$ cat src/rtl/uart_tx_buffer.sv
// uart_tx_buffer: byte FIFO plus one-at-a-time issue sequencer in front of a UART transmitter.
//   system side : wr_en_i/wr_data_i in; full_o, empty_o, count_o, overflow_o (dropped write) out
//   tx side     : tx_en_o strobe with tx_data_o out; tx_done_i in; timeout_o when done never came
//   busy_o      : sequencer active or bytes still queued
module uart_tx_buffer #(
    parameter int DEPTH       = 16,
    parameter int ADDR_W      = 4,
    parameter int TIMEOUT_CYC = 60000
) (
    input  logic              clk_i,
    input  logic              rst,
    input  logic              wr_en_i,
    input  logic [7:0]        wr_data_i,
    output logic              full_o,
    output logic              empty_o,
    output logic [ADDR_W:0]   count_o,
    output logic              overflow_o,
    output logic              tx_en_o,
    output logic [7:0]        tx_data_o,
    input  logic              tx_done_i,
    output logic              timeout_o,
    output logic              busy_o
);
    typedef enum logic [1:0] {IDLE, ISSUE, WAIT} state_t;

    state_t            state_q, state_d;
    logic [7:0]        mem_q [DEPTH];
    logic [ADDR_W-1:0] wr_ptr_q, wr_ptr_d, rd_ptr_q, rd_ptr_d;
    logic [ADDR_W:0]   count_q, count_d;
    logic [15:0]       wd_q, wd_d;
    logic              tx_en_q, tx_en_d, ovf_q, ovf_d, to_q, to_d;
    logic [7:0]        tx_data_q, tx_data_d;
    logic              wr_ok, pop;

    assign full_o     = count_q == (ADDR_W+1)'(DEPTH);
    assign empty_o    = count_q == '0;
    assign count_o    = count_q;
    assign overflow_o = ovf_q;
    assign tx_en_o    = tx_en_q;
    assign tx_data_o  = tx_data_q;
    assign timeout_o  = to_q;
    assign busy_o     = (state_q != IDLE) | ~empty_o;

    // full_o comes from the pre-edge count, so a write is refused even when a pop frees a slot on the same edge
    assign wr_ok = wr_en_i & ~full_o;
    assign pop   = (state_q == IDLE) & ~empty_o;

    always_comb begin
        wr_ptr_d = wr_ok ? wr_ptr_q + 1'b1 : wr_ptr_q;
        count_d  = (wr_ok & ~pop) ? count_q + 1'b1 :
                   (pop & ~wr_ok) ? count_q - 1'b1 : count_q;
        ovf_d    = wr_en_i & full_o;
    end

    always_comb begin
        state_d   = state_q;
        rd_ptr_d  = rd_ptr_q;
        tx_en_d   = 1'b0;
        tx_data_d = tx_data_q;
        wd_d      = wd_q;
        to_d      = 1'b0;
        case (state_q)
            IDLE: if (pop) begin
                state_d   = ISSUE;
                tx_en_d   = 1'b1;
                tx_data_d = mem_q[rd_ptr_q];
                rd_ptr_d  = rd_ptr_q + 1'b1;
            end
            ISSUE: begin
                state_d = WAIT;
                wd_d    = '0;
            end
            WAIT: begin
                // a done pulse on the expiry cycle wins, so no timeout is reported
                if (tx_done_i) state_d = IDLE;
                else if (wd_q == 16'(TIMEOUT_CYC - 1)) begin
                    state_d = IDLE;
                    to_d    = 1'b1;
                end else wd_d = wd_q + 1'b1;
            end
            default: state_d = IDLE;
        endcase
    end

    always_ff @(posedge clk_i) begin
        if (wr_ok) mem_q[wr_ptr_q] <= wr_data_i;
    end

    always_ff @(posedge clk_i or posedge rst) begin
        if (rst) begin
            state_q   <= IDLE;
            wr_ptr_q  <= '0;
            rd_ptr_q  <= '0;
            count_q   <= '0;
            wd_q      <= '0;
            tx_en_q   <= 1'b0;
            tx_data_q <= 8'h00;
            ovf_q     <= 1'b0;
            to_q      <= 1'b0;
        end else begin
            state_q   <= state_d;
            wr_ptr_q  <= wr_ptr_d;
            rd_ptr_q  <= rd_ptr_d;
            count_q   <= count_d;
            wd_q      <= wd_d;
            tx_en_q   <= tx_en_d;
            tx_data_q <= tx_data_d;
            ovf_q     <= ovf_d;
            to_q      <= to_d;
        end
    end
endmodule
$ cat config.mk
export PLATFORM = ihp-sg13g2
export DESIGN_NAME = uart_tx_buffer
export DESIGN_NICKNAME = d
export VERILOG_FILES = /design/src/rtl/uart_tx_buffer.sv
export SDC_FILE = /design/constraint.sdc
export NUM_CORES = 1
export LEC_CHECK = 0
export ABC_AREA = 1
export BUFFER_PORTS_ARGS = -buffer_cell sg13g2_buf_2
export CAP_MARGIN = 20
export CORE_UTILIZATION = 45
export CTS_BUF_LIST = sg13g2_buf_4
export DETAILED_ROUTE_END_ITERATION = 16
export GPL_ROUTABILITY_DRIVEN = 1
export GPL_TIMING_DRIVEN = 0
export HOLD_SLACK_MARGIN = 0.15
export MAX_ROUTING_LAYER = Metal4
export PLACE_DENSITY = 0.59
export REMOVE_ABC_BUFFERS = 1
export SYNTH_ARGS = -nofsm -noshare
export SYNTH_HDL_FRONTEND = slang
export SYNTH_SLANG_ARGS = --single-unit
export TNS_END_PERCENT = 1
$ cat constraint.sdc
create_clock -name clk_i -period 4.25 [get_ports clk_i]
set_clock_uncertainty 0.2 [all_clocks]
set_input_delay 1.0625 -clock clk_i [delete_from_list [all_inputs] [get_ports clk_i]]
set_output_delay 1.0625 -clock clk_i [all_outputs]
set_load 0.05 [all_outputs]
== After elaboration in Yosys (flattened, before gate mapping) ==
Memory sizes are Yosys's and may differ from the RTL's. A register that Yosys moved wholly into a read port is not among the register bits.
Index checks and enable logic that the tools add are counted.

* Add/subtract/negate cells: 5
* Equal/unequal tests: 8
* Muxes and demuxes: 16
* Bitwise gates (word level): 10
* Reduce and logical (&&, ||, !) cells: 8

{| class="wikitable"
|+ Operator list
! cell !! number
|-
| $mux W16 || 2
|-
| $pmux W16 S2 || 1
|-
| $add A16 B1 Y16 const B || 1
|-
| $eq A16 B16 Y1 const B || 1
|-
| $mux W5 || 2
|-
| $add A4 B1 Y4 const B || 2
|-
| $mux W1 || 7
|-
| $mux W2 || 3
|-
| $ne A2 B2 Y1 const B || 3
|-
| $pmux W2 S3 || 1
|-
| $reduce_bool A2 Y1 || 3
|-
| $add A5 B1 Y5 const B || 1
|-
| $and A1 B1 Y1 || 5
|-
| $eq A5 B5 Y1 const B || 1
|-
| $logic_not A5 Y1 || 1
|-
| $sub A5 B1 Y5 const B || 1
|-
| $not A1 Y1 || 4
|-
| $reduce_and A2 Y1 || 2
|-
| $ne A3 B3 Y1 const B || 1
|-
| $reduce_and A3 Y1 || 1
|-
| $eq A2 B1 Y1 const B || 1
|-
| $eq A2 B2 Y1 const B || 1
|-
| $logic_not A2 Y1 || 1
|-
| $or A1 B1 Y1 || 1
|}

* Memories kept: 1
* Register bits: 34
* RAM bits: 128
* Output and inout bits: 19
* Input port bits: 12

{| class="wikitable"
|+ Memories
! name !! depth !! width !! rd ports !! clocked after memory_dff !! wr ports !! line !! source
|-
| mem_q || 16 || 8 || 1 || 1 || 1 || 27 || <nowiki>logic [7:0] mem_q [DEPTH];</nowiki>
|}

== Logic depth before layout (Yosys ltp) ==
Gate-level depths: netlist of run 1.

* Word-level depth: 7
* Depth in mapped cells: 13
* Depth with buffers taken out: 11

== Worst setup path after synthesis of run 1 ==
No wires, ideal clock.

* Kind: reg-to-output
* Start point: register count_q[0] (netlist: count_o[0])
* End point: output busy_o
* Setup slack: 1920 ps
* Arrival: 1067 ps
* Cell stages (with the launch flop): 5
* Path through: dfrbpq_1 nor2_1 nand3_1 inv_1 nand2_1

* Word-level cells in the longest chain between the ends: 3

{| class="wikitable"
|+ Ends and longest elaborated chain
! what !! line !! source
|-
| start: declaration || 29 || <nowiki>logic [ADDR_W:0] count_q, count_d;</nowiki>
|-
| start signal: assignment || 104 || <nowiki>count_q <= count_d;</nowiki>
|-
| $logic_not A5 Y1 || 36 || <nowiki>assign empty_o = count_q == '0;</nowiki>
|-
| net empty_o || 15 || <nowiki>output logic empty_o,</nowiki>
|-
| $not A1 Y1 || 42 || <nowiki>assign busy_o = (state_q != IDLE) | ~empty_o;</nowiki>
|-
| $or A1 B1 Y1 || 42 ||
|-
| end: declaration || 22 || <nowiki>output logic busy_o</nowiki>
|}

The timed path passes the listed nets, and every way through them passes these cells.

==> results.sh, run 1 <==
export IMPL_outcome="complete, but fails checks"
export IMPL_violations="max-fanout violations"
export IMPL_yosys_mux_area_fraction_pct=0
export IMPL_setup_viol=0
export IMPL_clk_latency_ps=400
export IMPL_slew_headroom_pct=86.9
export IMPL_coreArea_um2=31900
export IMPL_crit_path_max_fanout=8
export IMPL_yosysWarnings=1
export IMPL_routed_wl_um=31900
export IMPL_ys_flop_type="dfrbpq_1"
export IMPL_areaGrowthSynthToFinish_pct=30.7
export IMPL_ir_drop_mv=5.74
export IMPL_hold_violations=0
export IMPL_dp_hpwl_um=21600
export IMPL_max_freq_mhz=409
export IMPL_synth_compound_area_share_pct=14.9
export IMPL_io_pins=31
export IMPL_root_buffer="buf_4"
export IMPL_initial_core_util_pct=45.8
export IMPL_synth_xor_area_share_pct=0.995
export IMPL_die_h_um=215
export IMPL_path_clk_slew_ps=50
export IMPL_route_detailed_drc=0
export IMPL_grt_max_degree=17
export IMPL_setup_tns_ps=0
export IMPL_grt_pass1_wl_um=50700
export IMPL_cap_violations=0
export IMPL_synth_cell_types=31
export IMPL_cts_sinks=170
export IMPL_synth_simple_area_share_pct=21.5
export IMPL_power_total_mw=6.53
export IMPL_rows=47
export IMPL_dieArea_um2=46300
export IMPL_nWellTaps=0
export IMPL_grt_pass1_vias=7707
export IMPL_layout_drive_gt1_share_pct=9.01
export IMPL_synth_seq_cells=170
export IMPL_track_usage_pct=13.2
export IMPL_slew_violations=0
export IMPL_cts_tree="built"
export IMPL_worstMarginPinSlew_ps=328
export IMPL_drv_fanout=1
export IMPL_antennaDiodeCount=0
export IMPL_antenna_found_initial=0
export IMPL_synthesis_area_um2=14600
export IMPL_place_congestion=0.549
export IMPL_cts_max_level=5
export IMPL_drt_first_pass_iters=5
export IMPL_start_kind="flop"
export IMPL_die_w_um=215
export IMPL_powerDensity_nw_per_um2=342
export IMPL_final_nets=1292
export IMPL_ant_nets=0
export IMPL_syn_avg_cell_area_um2=16.5
export IMPL_worstPathRequired_ps=4320
export IMPL_rsz0062_at_grt="no"
export IMPL_wl_per_cell_um=24.7
export IMPL_gr_total_overflow=0
export IMPL_drt_initial_drc_count=410
export IMPL_cp_end_kind="flop"
export IMPL_holdWs_ps=138
export IMPL_fin_crit_ps=2440
export IMPL_r2r_slack_ps=1810
export IMPL_seq_area_frac_synth_pct=57.1
export IMPL_fin_crit_sh_pct=57.5
export IMPL_clk_path_buf_depth=3
export IMPL_hold_path_class="flop to flop"
export IMPL_final_cell_mix="nand2_1, dfrbpq_1, o21ai_1"
export IMPL_setup_worst_path_class="flop to flop"
export IMPL_synth_comb_area_leader="simple AND/OR/NAND/NOR gates"
export IMPL_synthesis_instances=884
export IMPL_port_buffers=30
export IMPL_arrival_ps=2510
export IMPL_p_leak_nw=906
export IMPL_viasPerCell=5.68
export IMPL_cts_made_buffers=49
export IMPL_vias=7315
per-stage QoR:
stage / area, µm² / utilization [%] / instances / worst slack, ps
floorplan: 15000 / - / 960 / 1920
global placement: 15300 / 47.9 / 990 / 889
detailed placement: 16000 / 50.1 / 1086 / 1570
CTS: 19100 / 59.8 / 1288 / 1790
global route: 19100 / 59.8 / 1288 / 1590
finish: 19100 / 59.8 / 1288 / 1810
worst max-delay path, stage by stage, from the launching register on:
cell and delay, ps:
dfrbpq_1 170, buf_1 150, buf_1 250, buf_1 260
inv_1 60, buf_1 160, buf_1 220, buf_1 220
nand2b_1 70, nand3_1 90, a21oi_1 190, a21o_1 130
a21oi_1 60, a21oi_1 70
report_power, final:
group,switching (mW),internal [mW]
sequential,0.195,3.09
clock,0.400,0.429
combinational,1.24,1.18
total,1.83,4.70
flip-flops by register name, summed over array words and instances, names as in the netlist, 2 cells and up:
| register | flops |
|---|---|
| wd_q | 16 |
| rd_ptr_q | 4 |
| count_o | 5 |
| wr_ptr_q | 4 |
| state_q | 2 |
| tx_data_o | 8 |
| mem_q | 128 |
metal layers:
metal	track usage, %	wire length (µm)	share of wire, %
Metal2	23.1	16400	51
Metal3	15.0	14000	44
Metal4	0.821	1500	4.7
Metal5	-	0	0
layout make-up:
class                           instances  area (µm²)
Fill cell                            1750       12800
Multi-Input combinational cell        612        5460
Inverter                               50         287
Clock buffer                           49         711
Sequential cell                       170        8330
Clock inverter                         10        54.4
Timing Repair Buffer                  269        3300
Tie cell                              128         929
cell usage after synthesis (2+ instances only):
library cell  count  area (µm²)
a21oi_1          37         336
xor2_1            2        29.0
nor3_1            3        27.2
nor2_2            2        21.8
dfrbpq_1        170        8330
nand3_1          65         590
buf_8             3        70.8
inv_1            48         261
nor3_2            7         114
buf_2            11        99.8
nor2b_2           3        38.1
a221oi_1          6        87.1
nand2_2          22         240
nand2_1         170        1230
buf_1            27         196
nand4_1           4        43.5
nand3b_1          2        25.4
nand2b_1         49         445
buf_4            10         145
xnor2_1           8         116
nor2_1           35         254
nor4_1            3        32.7
nor2b_1           5        45.4
o21ai_1         160        1450
a21o_1            8         102
a22oi_1          17         184
and2_1            3        27.2
path summary, 6_finish.rpt:
kind / from / endpoint / cells past startpoint
max: rd_ptr_q[0] / tx_data_o[1] / 13
min: count_o[3] / count_o[3] / 2
max reg2reg: rd_ptr_q[0] / tx_data_o[1] / 13
min reg2reg: count_o[3] / count_o[3] / 2
max in group asynchronous: rst / count_o[1] / 5
min in group asynchronous: rst / wr_ptr_q[2] / 3
cell families after synthesis:
family,count (synthesis)
XOR/XNOR,10
AO/OA/AOI/OAI,229
other,1
AND/OR/NAND/NOR,373
buffers and inverters,101
flip-flops,170
timing repair:
action	CTS	global route
hold buffers	143	0
hold endpoints to repair	142	0
resized for setup	0	0
setup endpoints to repair	0	0
setup buffers	0	0
(Power assumes the default switching activity.)
==> run 2, diff against run 1 <==
==> constraint.sdc (replaced) <==
create_clock -name clk_i -period 2.3 [get_ports clk_i]
set_clock_uncertainty 0.2 [all_clocks]
set_input_delay 0.575 -clock clk_i [delete_from_list [all_inputs] [get_ports clk_i]]
set_output_delay 0.575 -clock clk_i [all_outputs]
set_load 0.05 [all_outputs]
==> run 2 against run 1 <==
Effect of this change:
- the flow still finishes with violations (max-fanout violations)
- clock-buffer cell count stayed put
- setup slack worse by 1700 ps
- combinational power is 85% higher
- flip-flop and latch count stayed put
- sequential share of layout area is 0.13 points lower
- global-route usage hardly changed
- routed wire length is 0.19% higher
- hold slack hardly changed
- non-clock buffer count is 2 higher
- clock power is 86% higher
- critical path type unchanged
- largest power group unchanged
==> results.sh, run 2 (same netlist as run 1, synthesis figures left out) <==
export IMPL_holdWs_ps=139
export IMPL_powerDensity_nw_per_um2=632
export IMPL_antennaDiodeCount=0
export IMPL_reg2reg_from="wd_q[13]"
export IMPL_drt_initial_drc_count=416
export IMPL_max_freq_mhz=457
export IMPL_ir_drop_mv=10.6
export IMPL_vias=7314
export IMPL_cts_made_buffers=49
export IMPL_routed_wl_um=31900
export IMPL_drv_fanout=1
export IMPL_arrival_ps=2270
export IMPL_power_internal_mw=8.69
export IMPL_hold_violations=0
export IMPL_dpl_worst_slack_ps=-132
export IMPL_setup_slack_ps=110
export IMPL_p_leak_nw=904
export IMPL_start_kind="flop"
export IMPL_crit_family="buffers and inverters"
export IMPL_top_register="mem_q"
export IMPL_cts_tree="built"
export IMPL_slew_violations=0
export IMPL_combPwrFrac_pct=37.1
export IMPL_gr_total_overflow=0
export IMPL_placed_cells=1086
export IMPL_place_congestion=0.549
export IMPL_final_cell_mix="nand2_1, dfrbpq_1, o21ai_1"
export IMPL_worstPathRequired_ps=2380
export IMPL_die_w_um=215
export IMPL_coreArea_um2=31900
export IMPL_fin_crit_ps=2190
export IMPL_hold_path_class="flop to flop"
export IMPL_violations="max-fanout violations"
export IMPL_dp_hpwl_um=21600
export IMPL_critPathLaunch="wd_q[13]"
export IMPL_areaGrowthSynthToFinish_pct=31.1
export IMPL_route_detailed_drc=0
export IMPL_outcome="complete, but fails checks"
export IMPL_clock_power_share_pct=12.7
export IMPL_dieArea_um2=46300
export IMPL_cp_num_buf_inv=5
export IMPL_path_clk_slew_ps=40
export IMPL_p_sw_share_pct=28.1
export IMPL_largest_register_ffs=128
export IMPL_initial_core_util_pct=45.8
export IMPL_cts_max_level=5
export IMPL_postPlaceCellArea_um2=16000
export IMPL_fin_cells=1290
export IMPL_p_switching_mw=3.40
export IMPL_cts_sinks=170
export IMPL_viasPerCell=5.67
export IMPL_rows=47
export IMPL_cts_setup_buffers=0
export IMPL_slowest_delay_ps=380
export IMPL_io_pins=31
export IMPL_slew_headroom_pct=86.7
export IMPL_cap_violations=0
export IMPL_root_buffer="buf_4"
export IMPL_worstMarginPinSlew_ps=333
export IMPL_drt_first_pass_iters=4
export IMPL_track_usage_pct=13.1
export IMPL_final_nets=1294
export IMPL_grt_pass1_vias=7710
export IMPL_setup_worst_path_class="flop to flop"
export IMPL_layout_drive_gt1_share_pct=9.61
export IMPL_grt_max_degree=17
export IMPL_nWellTaps=0
export IMPL_wl_per_cell_um=24.8
export IMPL_hold_path_startpoint="count_o[3]"
export IMPL_grt_pass1_wl_um=50700
export IMPL_p_seq_share_pct=50.2
export IMPL_setup_tns_ps=0
export IMPL_port_buffers=30
export IMPL_crit_chain="dlygate4sd3_1 > inv_1 > nor4_1 > nand4_1 > nand2_2 > nand2_2 > buf_1 > buf_2 > nand3_1 > nand2_1 > a21oi_1 > dlygate4sd3_1"
export IMPL_stdcell_area_um2=19100
export IMPL_crit_path_max_fanout=8
export IMPL_ant_nets=0
export IMPL_clk_latency_ps=400
export IMPL_cp_slowest_cell="dlygate4sd3_1"
export IMPL_antenna_found_initial=0
export IMPL_clk_path_buf_depth=3
export IMPL_cp_end_kind="flop"
export IMPL_fin_crit_sh_pct=95.2
export IMPL_setup_viol=0
export IMPL_die_h_um=215
-- run 2: changes by cell type in the layout (fill, tap and decap cells not counted) --
cell and delta:
buf_2 +6, dlygate4sd3_1 +2, buf_4 +1, a21oi_2 +1
buf_1 -7, a21oi_1 -1
-- run 2: timing repair --
| action | CTS | global route |
|---|---|---|
| setup endpoints to repair | 4 | 5 |
| hold buffers | 144 | 1 |
| gates resized for setup | 3 | 6 |
| hold endpoints to repair | 143 | 1 |
| pin swaps | 0 | 1 |
-- run 2: power by group through the flow --
stage          Sequential (mW)  Combinational [mW]  Clock [mW]
3_3_place_gp              6.29                2.79           0
5_1_grt                   6.16                4.92        1.69
4_1_cts                   6.05                4.44        1.56
3_5_place_dp              6.18                3.15           0
2_1_floorplan             6.30                1.87           0
6_report                  6.07                4.48        1.54
-- run 2: path summary, 6_finish.rpt --
check,depth (start not counted),slack [ps],to
worst max register to register,12,110,wd_q[12]
max in group asynchronous,5,900,count_o[1]
worst max-delay path,12,110,wd_q[12]
min in group asynchronous,3,340,wr_ptr_q[2]
worst min register to register,2,140,count_o[3]
worst min-delay path,2,140,count_o[3]
-- run 2: layout make-up --
| type | instances | area (µm²) |
|---|---|---|
| fillers | 1745 | 12800 |
| flip-flops and latches | 170 | 8330 |
| multi-input cells | 612 | 5460 |
| repair buffers | 271 | 3350 |
| tie cells | 128 | 929 |
| clock buffers | 49 | 711 |
| inverters | 50 | 287 |
| clock inverters | 10 | 54.4 |
-- run 2: routing by layer --
layer / routed length (µm) / share of wire (%) / GRT usage (%)
Metal5: 0 / 0 / -
Metal4: 1330 / 4.2 / 0.821
Metal3: 14000 / 44 / 15.0
Metal2: 16600 / 52 / 23.1
-- run 2: worst reg2reg max path, delay by kind of cell, from the launching register on --
family                 cells  stage delay (ps)
DFF                        1              190
and+or+nand+nor            6              580
buffers and inverters      5             1050
AOI/OAI and AO/OA          1               70
-- run 2: through the flow --
step | total power [mW] | util [%]
6_report | 12.1 | 60.0
2_1_floorplan | 8.18 | -
5_1_grt | 12.8 | 60.0
4_1_cts | 12.0 | 59.9
3_5_place_dp | 9.33 | 50.1
3_3_place_gp | 9.08 | 47.9
==> run 3, diff against run 2 <==
--- a/config.mk
+++ b/config.mk
@@ -10,13 +10,13 @@
 export CAP_MARGIN = 20
 export CORE_UTILIZATION = 45
 export CTS_BUF_LIST = sg13g2_buf_4
+export CTS_CLUSTER_DIAMETER = 50
 export DETAILED_ROUTE_END_ITERATION = 16
 export GPL_ROUTABILITY_DRIVEN = 1
 export GPL_TIMING_DRIVEN = 0
 export HOLD_SLACK_MARGIN = 0.15
 export MAX_ROUTING_LAYER = Metal4
 export PLACE_DENSITY = 0.59
-export REMOVE_ABC_BUFFERS = 1
 export SYNTH_ARGS = -nofsm -noshare
 export SYNTH_HDL_FRONTEND = slang
 export SYNTH_SLANG_ARGS = --single-unit
==> run 3 against run 2 <==
Effect of this change:
- the flow still finishes with violations (max-fanout violations)
- sequential share of layout area down 0.55 points
- global-route usage up 1.5 points
- total power up 2.4%
- non-clock buffer count up 14
- combinational power up 5.4%
- critical path depth down 2
==> results.sh, run 3 (same netlist as run 1, synthesis figures left out) <==
export IMPL_drv_fanout=1
export IMPL_start_kind="input port"
export IMPL_fill_cells=1727
export IMPL_crit_path_max_fanout=8
export IMPL_dieArea_um2=46300
export IMPL_max_freq_mhz=464
export IMPL_die_h_um=215
export IMPL_dp_hpwl_um=25500
export IMPL_wl_per_cell_um=27.5
export IMPL_nWellTaps=0
export IMPL_path_clk_slew_ps=40
export IMPL_slew_headroom_pct=83.8
export IMPL_hold_path_startpoint="wr_ptr_q[1]"
export IMPL_cp_end_kind="flop"
export IMPL_p_switching_mw=3.57
export IMPL_crit_top_cell="buf_4"
export IMPL_vias=7452
export IMPL_p_sw_share_pct=28.9
export IMPL_initial_core_util_pct=45.8
export IMPL_cts_resized=0
export IMPL_drt_initial_drc_count=343
export IMPL_hold_path_depth=2
export IMPL_min_to="wr_ptr_q[1]"
export IMPL_setup_worst_path_class="input port to flop"
export IMPL_worstMarginPinSlew_ps=405
export IMPL_grt_max_degree=17
export IMPL_powerDensity_nw_per_um2=639
export IMPL_cp_num_buf_inv=6
export IMPL_layout_drive_gt1_share_pct=10.7
export IMPL_setup_tns_ps=0
export IMPL_ant_nets=0
export IMPL_reg2reg_from="wd_q[13]"
export IMPL_ir_drop_mv=11.8
export IMPL_root_buffer="buf_4"
export IMPL_cap_violations=0
export IMPL_largest_register_ffs=128
export IMPL_cp_slowest_cell="dlygate4sd3_1"
export IMPL_r2r_slack_ps=240
export IMPL_p_seq_share_pct=49.2
export IMPL_hold_violations=0
export IMPL_worstPathRequired_ps=2350
export IMPL_fin_crit_sh_pct=93.7
export IMPL_rsz0062_at_grt="no"
export IMPL_port_buffers=30
export IMPL_grt_pass1_vias=7694
export IMPL_violations="max-fanout violations"
export IMPL_drt_first_pass_iters=5
export IMPL_track_usage_pct=14.7
export IMPL_io_pins=31
export IMPL_cts_max_level=5
export IMPL_multi_input_area_um2=5460
export IMPL_outcome="complete, but fails checks"
export IMPL_slowest_delay_ps=350
export IMPL_hold_path_class="flop to flop"
export IMPL_gr_total_overflow=0
export IMPL_clock_power_share_pct=12.7
export IMPL_grt_pass1_wl_um=54700
export IMPL_r2r_end="wd_q[9]"
export IMPL_areaGrowthSynthToFinish_pct=32.8
export IMPL_clk_path_buf_depth=3
export IMPL_viasPerCell=5.71
export IMPL_coreArea_um2=31900
export IMPL_crit_family="buffers and inverters"
export IMPL_crit_chain="dlygate4sd3_1 > buf_2 > nor2b_2 > buf_4 > inv_8 > nor3_2 > nand2_2 > buf_4 > buf_1 > o21ai_1"
export IMPL_place_congestion=0.558
export IMPL_postPlaceCellArea_um2=16200
export IMPL_setup_viol=0
export IMPL_ff2ff_path_depth=12
export IMPL_routed_wl_um=35800
export IMPL_clk_latency_ps=410
export IMPL_fin_crit_ps=2160
export IMPL_die_w_um=215
export IMPL_cts_sinks=170
export IMPL_route_detailed_drc=0
export IMPL_final_nets=1308
export IMPL_arrival_ps=2210
export IMPL_combPwrFrac_pct=38.1
export IMPL_seq_area_um2=8330
export IMPL_rows=47
export IMPL_antennaDiodeCount=0
export IMPL_stdcell_area_um2=19400
export IMPL_top_register="mem_q"
export IMPL_slew_violations=0
export IMPL_crit_cells=10
export IMPL_cts_tree="built"
export IMPL_antenna_found_initial=0
export IMPL_cts_made_buffers=49
export IMPL_p_leak_nw=896
export IMPL_final_cell_mix="nand2_1, dfrbpq_1, o21ai_1"
export IMPL_power_internal_mw=8.80
==> run 3: through the flow <==
step / utilization [%] / setup slack [ps] / hold WS [ps] / instances / total power, mW
2_1_floorplan: - / 458 / 65.6 / 1011 / 8.34
3_3_place_gp: 49.5 / 136 / 76.2 / 1041 / 9.33
3_5_place_dp: 50.8 / 139 / 79.9 / 1097 / 9.56
4_1_cts: 60.7 / 157 / 150 / 1304 / 12.3
5_1_grt: 60.7 / 65.4 / 172 / 1304 / 13.0
6_report: 60.7 / 144 / 151 / 1304 / 12.4
==> run 3: what timing repair did <==
item	in CTS	in global routing
setup buffers	0	0
endpoints found under the hold margin	148	0
hold buffers	148	0
==> run 3: worst max path at each step <==
stage	from	to	slack (ps)
after floorplan	count_o[0]	busy_o	460
after global placement	rst	tx_data_o[5]	140
after detailed placement	wr_en_i	mem_q[7][3]	140
after CTS	wr_en_i	mem_q[7][3]	160
after global routing	wr_en_i	mem_q[7][3]	70
final	wr_en_i	mem_q[7][3]	140
==> run 3: worst register-to-register path, stage delays in order (launching register included) <==
cell	delay (ps)
dfrbpq_1	190
dlygate4sd3_1	380
inv_1	40
nor4_1	140
nand4_1	200
nand2_2	80
nand2_2	60
buf_8	80
buf_1	160
buf_8	120
buf_1	140
nand3_1	70
o21ai_1	50
==> run 3: cell type report <==
cell class	count	share of cell area, %
buffer	51	2.64
clock inverter	10	0.281
timing repair buffer	234	16.0
multi-input combinational	612	28.2
clock buffer	49	3.67
sequential	170	43.0
inverter	50	1.48
tie	128	4.79
==> run 3: power groups by stage <==
| stage | Combinational (mW) | Clock [mW] | Sequential (mW) |
|---|---|---|---|
| 2_1_floorplan | 2.09 | 0 | 6.24 |
| 3_3_place_gp | 3.15 | 0 | 6.18 |
| 3_5_place_dp | 3.37 | 0 | 6.19 |
| 4_1_cts | 4.68 | 1.57 | 6.07 |
| 5_1_grt | 5.14 | 1.70 | 6.18 |
| 6_report | 4.72 | 1.57 | 6.10 |
==> run 3: metal layers <==
layer   routed length [µm]  global-route usage (%)  share of wire (%)
Metal2               18000                    26.5                 50
Metal5                   0                       -                  0
Metal4                1780                  0.0955                5.0
Metal3               16000                    16.9                 45
